`config.mk`:
```
export PLATFORM = asap7
export DESIGN_NAME = conv_job_scheduler
export DESIGN_NICKNAME = d
export VERILOG_FILES = /design/src/rtl/conv_job_scheduler.sv
export SDC_FILE = /design/constraint.sdc
export NUM_CORES = 1
export LEC_CHECK = 0
export CAP_MARGIN = 20
export CORE_UTILIZATION = 40
export CORNER = WC
export DETAILED_ROUTE_END_ITERATION = 10
export DONT_BUFFER_PORTS = 1
export GPL_TIMING_DRIVEN = 0
export PLACE_DENSITY = 0.67
export SYNTH_ARGS = -nofsm -noshare
export SYNTH_HDL_FRONTEND = slang
export SYNTH_SLANG_ARGS = --single-unit
```
`constraint.sdc`:
```
# times in ps, capacitances in fF
create_clock -name clk -period 930 [get_ports clk]
set_input_delay 93 -clock clk [delete_from_list [all_inputs] [get_ports clk]]
set_output_delay 93 -clock clk [all_outputs]
set_load 2 [all_outputs]
```
`src/rtl/conv_job_scheduler.sv`:
```
// Job FIFO plus one-hot launch FSM driving the XNOR/popcount conv engine's run/busy pair.
// Optional SCHED_PERF_CNT_EN adds done_cycles (cycles from eng_run to busy fall).
module conv_job_scheduler #(
  parameter int FIFO_DEPTH = 4,
  parameter int TAG_W      = 4,
  parameter int ADDR_W     = 12,
  parameter int TIMEOUT    = 1023
) (
  input  logic              clk,
  input  logic              reset_b,
  input  logic              job_valid,
  output logic              job_ready,
  input  logic [ADDR_W-1:0] job_in_base,
  input  logic [ADDR_W-1:0] job_out_base,
  input  logic [ADDR_W-1:0] job_w_addr,
  input  logic [1:0]        job_dim,
  input  logic [TAG_W-1:0]  job_tag,
  output logic              eng_run,
  output logic [ADDR_W-1:0] eng_in_base,
  output logic [ADDR_W-1:0] eng_out_base,
  output logic [ADDR_W-1:0] eng_w_addr,
  output logic [1:0]        eng_dim,
  input  logic              eng_busy,
  output logic              done_valid,
  input  logic              done_ready,
  output logic [TAG_W-1:0]  done_tag,
  output logic              done_err,
  output logic              sched_idle
`ifdef SCHED_PERF_CNT_EN
  ,
  output logic [15:0]       done_cycles
`endif
);

  localparam int              PTR_W       = $clog2(FIFO_DEPTH);
  localparam logic [PTR_W:0]  FULL_CNT    = (PTR_W+1)'(FIFO_DEPTH);
  localparam logic [9:0]      TIMEOUT_CNT = 10'(TIMEOUT);
  localparam logic [9:0]      WAIT_LAST   = 10'd3;
  localparam logic [1:0]      DIM_ILLEGAL = 2'b11;

  typedef struct packed {
    logic [ADDR_W-1:0] in_base;
    logic [ADDR_W-1:0] out_base;
    logic [ADDR_W-1:0] w_addr;
    logic [1:0]        dim;
    logic [TAG_W-1:0]  tag;
  } job_t;

  typedef enum logic [4:0] {
    S_IDLE   = 5'b00001,
    S_LAUNCH = 5'b00010,
    S_WAIT   = 5'b00100,
    S_RUN    = 5'b01000,
    S_REPORT = 5'b10000
  } state_t;

  job_t             r_mem [FIFO_DEPTH];
  logic [PTR_W-1:0] r_wr_ptr;
  logic [PTR_W-1:0] r_rd_ptr;
  logic [PTR_W:0]   r_count;
  logic             w_full;
  logic             w_empty;
  logic             w_push;
  logic             w_pop;
  job_t             w_job_in;
  job_t             w_head;

  state_t           r_state;
  state_t           w_state_nxt;
  logic             w_rpt_load;
  logic             w_rpt_err;
  logic             w_cnt_clr;
  logic [9:0]       r_cnt;
  job_t             r_job;
  logic             r_done_err;

  assign w_full   = (r_count == FULL_CNT);
  assign w_empty  = (r_count == '0);
  assign w_push   = job_valid & ~w_full;
  assign w_head   = r_mem[r_rd_ptr];
  assign w_job_in = '{in_base: job_in_base, out_base: job_out_base, w_addr: job_w_addr,
                      dim: job_dim, tag: job_tag};

  // NOTE: payload storage is not reset; pointers and count alone decide which entries are live.
  always_ff @(posedge clk) begin
    if (w_push) r_mem[r_wr_ptr] <= w_job_in;
  end

  // NOTE: sequential state uses non-blocking assignments so every flop samples pre-edge values.
  always_ff @(posedge clk or negedge reset_b) begin
    if (!reset_b) begin
      r_wr_ptr <= '0;
      r_rd_ptr <= '0;
      r_count  <= '0;
    end else begin
      if (w_push) r_wr_ptr <= r_wr_ptr + PTR_W'(1);
      if (w_pop)  r_rd_ptr <= r_rd_ptr + PTR_W'(1);
      unique case ({w_push, w_pop})
        2'b10:   r_count <= r_count + (PTR_W+1)'(1);
        2'b01:   r_count <= r_count - (PTR_W+1)'(1);
        default: ;
      endcase
    end
  end

  always_ff @(posedge clk or negedge reset_b) begin
    if (!reset_b) r_state <= S_IDLE;
    else          r_state <= w_state_nxt;
  end

  // NOTE: every output of this block gets a default first, so no path can infer a latch.
  always_comb begin
    w_state_nxt = r_state;
    w_pop       = 1'b0;
    w_rpt_load  = 1'b0;
    w_rpt_err   = 1'b0;
    w_cnt_clr   = 1'b0;
    unique case (r_state)
      S_IDLE: begin
        if (!w_empty) begin
          w_pop = 1'b1;
          if (w_head.dim == DIM_ILLEGAL) begin
            w_state_nxt = S_REPORT;
            w_rpt_load  = 1'b1;
            w_rpt_err   = 1'b1;
          end else begin
            w_state_nxt = S_LAUNCH;
          end
        end
      end
      S_LAUNCH: begin
        w_state_nxt = S_WAIT;
        w_cnt_clr   = 1'b1;
      end
      S_WAIT: begin
        if (eng_busy) begin
          w_state_nxt = S_RUN;
        end else if (r_cnt == WAIT_LAST) begin
          w_state_nxt = S_REPORT;
          w_rpt_load  = 1'b1;
          w_rpt_err   = 1'b1;
        end
      end
      S_RUN: begin
        // Entered only with busy high, so a low sample here is the falling edge.
        if (!eng_busy) begin
          w_state_nxt = S_REPORT;
          w_rpt_load  = 1'b1;
        end else if (r_cnt >= TIMEOUT_CNT) begin
          w_state_nxt = S_REPORT;
          w_rpt_load  = 1'b1;
          w_rpt_err   = 1'b1;
        end
      end
      S_REPORT: begin
        if (done_ready) w_state_nxt = S_IDLE;
      end
      default: w_state_nxt = S_IDLE;
    endcase
  end

  always_ff @(posedge clk or negedge reset_b) begin
    if (!reset_b) begin
      r_job      <= '0;
      r_done_err <= 1'b0;
      r_cnt      <= '0;
    end else begin
      if (w_pop)      r_job      <= w_head;
      if (w_rpt_load) r_done_err <= w_rpt_err;
      if (w_cnt_clr) begin
        r_cnt <= '0;
      end else if ((r_state == S_WAIT || r_state == S_RUN) && r_cnt != '1) begin
        r_cnt <= r_cnt + 10'd1;
      end
    end
  end

`ifdef SCHED_PERF_CNT_EN
  logic [15:0] r_perf;
  logic [15:0] r_done_cycles;

  always_ff @(posedge clk or negedge reset_b) begin
    if (!reset_b) begin
      r_perf        <= '0;
      r_done_cycles <= '0;
    end else begin
      if (r_state == S_LAUNCH) begin
        r_perf <= '0;
      end else if ((r_state == S_WAIT || r_state == S_RUN) && r_perf != 16'hFFFF) begin
        r_perf <= r_perf + 16'd1;
      end
      if (w_rpt_load) begin
        if (w_rpt_err)               r_done_cycles <= '0;
        else if (r_perf == 16'hFFFF) r_done_cycles <= r_perf;
        else                         r_done_cycles <= r_perf + 16'd1;
      end
    end
  end

  assign done_cycles = r_done_cycles;
`endif

  assign job_ready    = ~w_full;
  assign eng_run      = (r_state == S_LAUNCH);
  assign eng_in_base  = r_job.in_base;
  assign eng_out_base = r_job.out_base;
  assign eng_w_addr   = r_job.w_addr;
  assign eng_dim      = r_job.dim;
  assign done_valid   = (r_state == S_REPORT);
  assign done_tag     = r_job.tag;
  assign done_err     = r_done_err;
  assign sched_idle   = w_empty && (r_state == S_IDLE);

endmodule

```
==> results of run 1 <==
-- worst max-delay path, stage by stage (launching register included) --
cell	delay, ps
DFFASRHQNx1	129
AND4x1	46
NAND2x1	67
INVx2	53
-- per-stage QoR --
stage | setup WS, ps | utilization (%)
floorplan | 478 | -
global placement | 462 | 42.6
detailed placement | 457 | 42.6
CTS | 388 | 47.3
global route | 373 | 47.4
finish | 392 | 47.4
-- registers in the layout, summed over array words and instances (netlist names) --
name,cells
r_mem,168
r_rd_ptr,2
r_cnt,10
r_count,3
eng_in_base,12
eng_dim,2
eng_w_addr,12
r_state,5
done_tag,4
r_wr_ptr,2
done_err,1
eng_out_base,12
-- area by class of cell --
type / count / area [um2] / area share (%)
Inverter: 125 / 5.48 / 3.11
Buffer: 78 / 6.27 / 3.56
Clock buffer: 53 / 7.23 / 4.11
Clock inverter: 3 / 0.219 / 0.124
Tie cell: 65 / 2.84 / 1.61
Timing Repair Buffer: 137 / 10.2 / 5.79
Sequential cell: 233 / 73.6 / 41.8
Tap cell: 142 / 4.14 / 2.35
Multi-Input combinational cell: 694 / 66.1 / 37.5
-- power by group --
part	switching (mW)	leakage (nW)	internal, mW
clock network	0.0831	131	0.110
registers	0.0770	667	0.440
logic	0.296	1040	0.313
-- per-layer routing --
metal  share of wire, %  GRT usage (%)
M4                  8.7           2.14
M5                  2.6           1.62
M3                   48           18.9
M2                   40           21.7
M6                    0              0
M7                    0              0
-- cell usage after synthesis, types with 17 or more instances --
cell type	count
OA211x2	66
AO21x1	179
NOR2x1	177
AND2x2	17
DFFHQNx1	168
DFFASRHQNx1	65
OA21x2	36
OR3x1	39
NAND2x1	93
INVx1	124
BUFx2	62
AND3x1	18
-- worst max-delay path by stage --
stage | from | end | slack (ps) | cells past startpoint
after CTS | r_state[4] | eng_run | 388 | 3
after global routing | r_state[4] | eng_run | 373 | 3
after detailed placement | r_count[1] | r_mem[3][2] | 457 | 6
after global placement | r_count[1] | eng_w_addr[2] | 462 | 5
final | r_state[4] | eng_run | 392 | 3
after floorplan | r_cnt[0] | r_cnt[8] | 478 | 5
-- cells by family after synthesis --
group / after synthesis / share of synthesized area [%]
AND/OR/NAND/NOR: 375 / 22.1
AO/OA/AOI/OAI: 309 / 20.5
flip-flops: 233 / 48.6
buffers and inverters: 203 / 7.76
XOR/XNOR: 10 / 1.06
other: 1 / 0.0289
==> results.ini, run 1 <==
[run_status]
status=finished clean

[clock_network]
holdBufCountCts=134
clockBufferDepth=3
htree_levels=1
clock_latency_ps=147
cts_buffers=30
root_buffer=BUFx4
clk_pin_slew_ps=24
clock_sinks=233
cts_tree=done
cts_setup_buffers=0

[layout]
final_cell_mix=BUFx2, AO21x1, NOR2x1
final_common_cell=BUFx2
antenna-diode-count=0
finalNonFillerCells=1530
area_growth_pct=16.2
nNetsFinal=1411
stdcell_area_um2=176
drive_gt1_share_pct=29.8
n_fill_cell=1954

[sta]
slew_viol_final=0
tns_ps=0
rsz0062_at_grt=false
max_freq_mhz=1860
slew_headroom_pct=56.3
timing_hold_violations_final=0
min_period_over_period_pct=57.9
setup_viol=0
finalHoldWorstSlack_ps=10.9
layout_min_cycle_time_ps=538
tightest_slew_ps=140
fin_skew_ps=11.4

[logic_synthesis]
yosysTopAreaCell=DFFHQNx1
syn_avg_cell_area_um2=0.134
synth.distinct_cells=34
synth_ff_type=DFFHQNx1
ys_warn_count=1
seq_area_frac_synth_pct=48.6
synthArstFlopShare_pct=27.9
netlist_area_um2=152
yosysTopAreaCellShare_pct=32.3
ys_seq_elements=233
synthTopCellsByArea=DFFHQNx1, DFFASRHQNx1, AO21x1
netlist_instances=1131

[grt]
grt-ovfl-total=0
grt_pass1_wl_mm=5.33
grt_max_degree=57
track_usage_pct=9.14
grt_pass1_vias=9941

[power_and_ir_drop]
power.total_mw=1.32
ir_drop_mv=2.37
leakage_nw=1840
powerDensity_nw_per_um2=7500

[critical_path]
critPathKind=reg -> out
crit_path_end_kind=output port
r2r_slack_ps=424
crit_path_start_kind=flop
reg2regPathDepth=7
critical_path_arrival_ps=445
required_ps=837
critical_path.max_fanout=10
r2r_end=r_mem[3][37]
reg2reg_from=r_count[1]

[route]
wl_m3_mm=1.69
drt-m2-wl_mm=1.42
drc=0
antenna_left=0
dr.pass1.iters=4
drt_iter0_markers=263
vias_per_cell=6.91
via_count=10600
wl_m4_um=306
wl_per_cell_um=2.29
drt-total-wl_mm=3.50

[placed_design]
gp_congestion=0.557
postPlaceCellArea_um2=158
io_buffers=0
hpwl_mm=2.32
dp.cells=1337

[floorplan]
die_height_um=21.5
rows=71
ios=94
die_w_um=21.5
dieArea_um2=461
core_area_um2=372
start_util_pct=40.8

[worst_hold_path]
hold_depth=3
hp-start=job_w_addr[2]
holdPathEnd=r_mem[3][8]
hold_path.class=in -> reg

[job]
cap_viol_max_count=0

No activity file was read; power rests on OpenSTA's default activity.
==> run 2: changes to the inputs <==
==> constraint.sdc (replaced) <==
# times in ps, capacitances in fF
create_clock -name clk -period 560 [get_ports clk]
set_input_delay 56 -clock clk [delete_from_list [all_inputs] [get_ports clk]]
set_output_delay 56 -clock clk [all_outputs]
set_load 2 [all_outputs]
==> results.ini, run 2 (synthesis results as in run 1) <==
[power_and_ir_drop]
power.total_mw=2.24
ir_drop_mv=3.92
leakage_nw=1960
powerDensity_nw_per_um2=12100

[layout]
drive_gt1_share_pct=35.7
fin_util_pct=49.9
area_growth_pct=22.3
largest_register=r_mem
final_cell_mix=BUFx2, AO21x1, NOR2x1
nNetsFinal=1538
final_common_cell=BUFx2
largest_register_ffs=168
antenna-diode-count=0
n_fill_cell=1955

[route]
wl_per_cell_um=2.15
dr.pass1.iters=4
drt-total-wl_mm=3.56
wl_m4_um=339
drt-m2-wl_mm=1.41
dr.max_layer_used=M5
vias_per_cell=6.73
via_count=11100
antenna_left=0
wl_m3_mm=1.72
drc=0
drt_iter0_markers=231

[sta]
timing_hold_violations_final=0
setup_viol=0
max_freq_mhz=1970
layout_min_cycle_time_ps=508
postLayoutSetupSlackWorst_ps=52.1
slew_headroom_pct=49.6
min_period_over_period_pct=90.7
slew_viol_final=0
tightest_slew_ps=161
tns_ps=0
rsz0062_at_grt=false
fin_skew_ps=10.9
finalHoldWorstSlack_ps=14.3

[floorplan]
die_height_um=21.5
start_util_pct=40.8
die_w_um=21.5
dieArea_um2=461
rows=71
ios=94
core_area_um2=372

[grt]
track_usage_pct=9.29
grt_pass1_wl_mm=5.46
grt_max_degree=66
grt_pass1_vias=10600
grt-ovfl-total=0

[critical_path]
crit_path_start_kind=flop
crit_path_end_kind=flop
critical_path.max_fanout=10
max_stage_delay_ps=121
crit_top_cell=BUFx2
crit_buf_inv=3
critical_path_arrival_ps=631
slowest_stage=DFFASRHQNx1
required_ps=683
critical_path.top_delay_family=buffers and inverters
worstPathCellList=NAND2x1, OA21x2, AND3x1, BUFx3, BUFx2, AO21x1, BUFx2
critPathKind=reg -> reg

[placed_design]
io_buffers=0
gp_congestion=0.557
hpwl_mm=2.32
dpl_worst_slack_ps=87.1

[clock_network]
clock_latency_ps=147
cts_buffers=30
clk_pin_slew_ps=23
htree_levels=1
root_buffer=BUFx4
cts_tree=done
clockBufferDepth=3
clock_sinks=233

[job]
cap_viol_max_count=0

[worst_hold_path]
hold_path.class=in -> reg

[run_status]
status=finished clean

-- run 2: layout make-up --
type / instances / area, um2 / share of cell area (%)
clock buffer: 53 / 7.23 / 3.90
timing repair buffer: 264 / 19.4 / 10.5
inverter: 125 / 5.48 / 2.96
tie: 65 / 2.84 / 1.53
tap: 142 / 4.14 / 2.23
sequential: 233 / 73.6 / 39.7
clock inverter: 3 / 0.219 / 0.118
multi-input combinational: 694 / 66.1 / 35.7
buffer: 78 / 6.27 / 3.38
-- run 2: timing repair --
action | CTS | global route
setup buffers | 0 | 0
hold endpoints to repair | 244 | 10
hold buffers | 261 | 3
-- run 2: worst min-delay path, cell delays in order --
cell and delay, ps:
BUFx2 19, BUFx2 29, OR4x1 34, OR2x2 34
NAND2x1 11
-- run 2: report_power, final --
part	internal [mW]	total (mW)	leakage, nW	switching, mW
logic	0.556	1.06	1170	0.505
registers	0.730	0.859	667	0.128
clock network	0.183	0.322	131	0.138
-- run 2: worst paths after layout --
kind,from,end,slack (ps),cells past startpoint
setup / recovery,r_count[1],r_mem[3][40],52,7
hold / removal,eng_busy,r_state[2],14,5
setup reg to reg,r_count[1],r_mem[3][40],52,7
hold reg to reg,eng_dim[1],eng_dim[1],87,1
max in group asynchronous,reset_b,r_state[0],438,5
min in group asynchronous,reset_b,eng_in_base[1],25,5
-- run 2: stage by stage --
step | instances | instance area, um2
floorplan | 1195 | 154
global placement | 1337 | 158
detailed placement | 1337 | 158
CTS | 1654 | 185
global route | 1657 | 185
finish | 1657 | 185
-- run 2: metal layers --
layer	GRT usage, %	vias to the layer above
M5	1.55	0
M6	0	0
M3	19.4	589
M4	2.17	93
M7	0	-
M1	-	4369
M2	21.9	6094
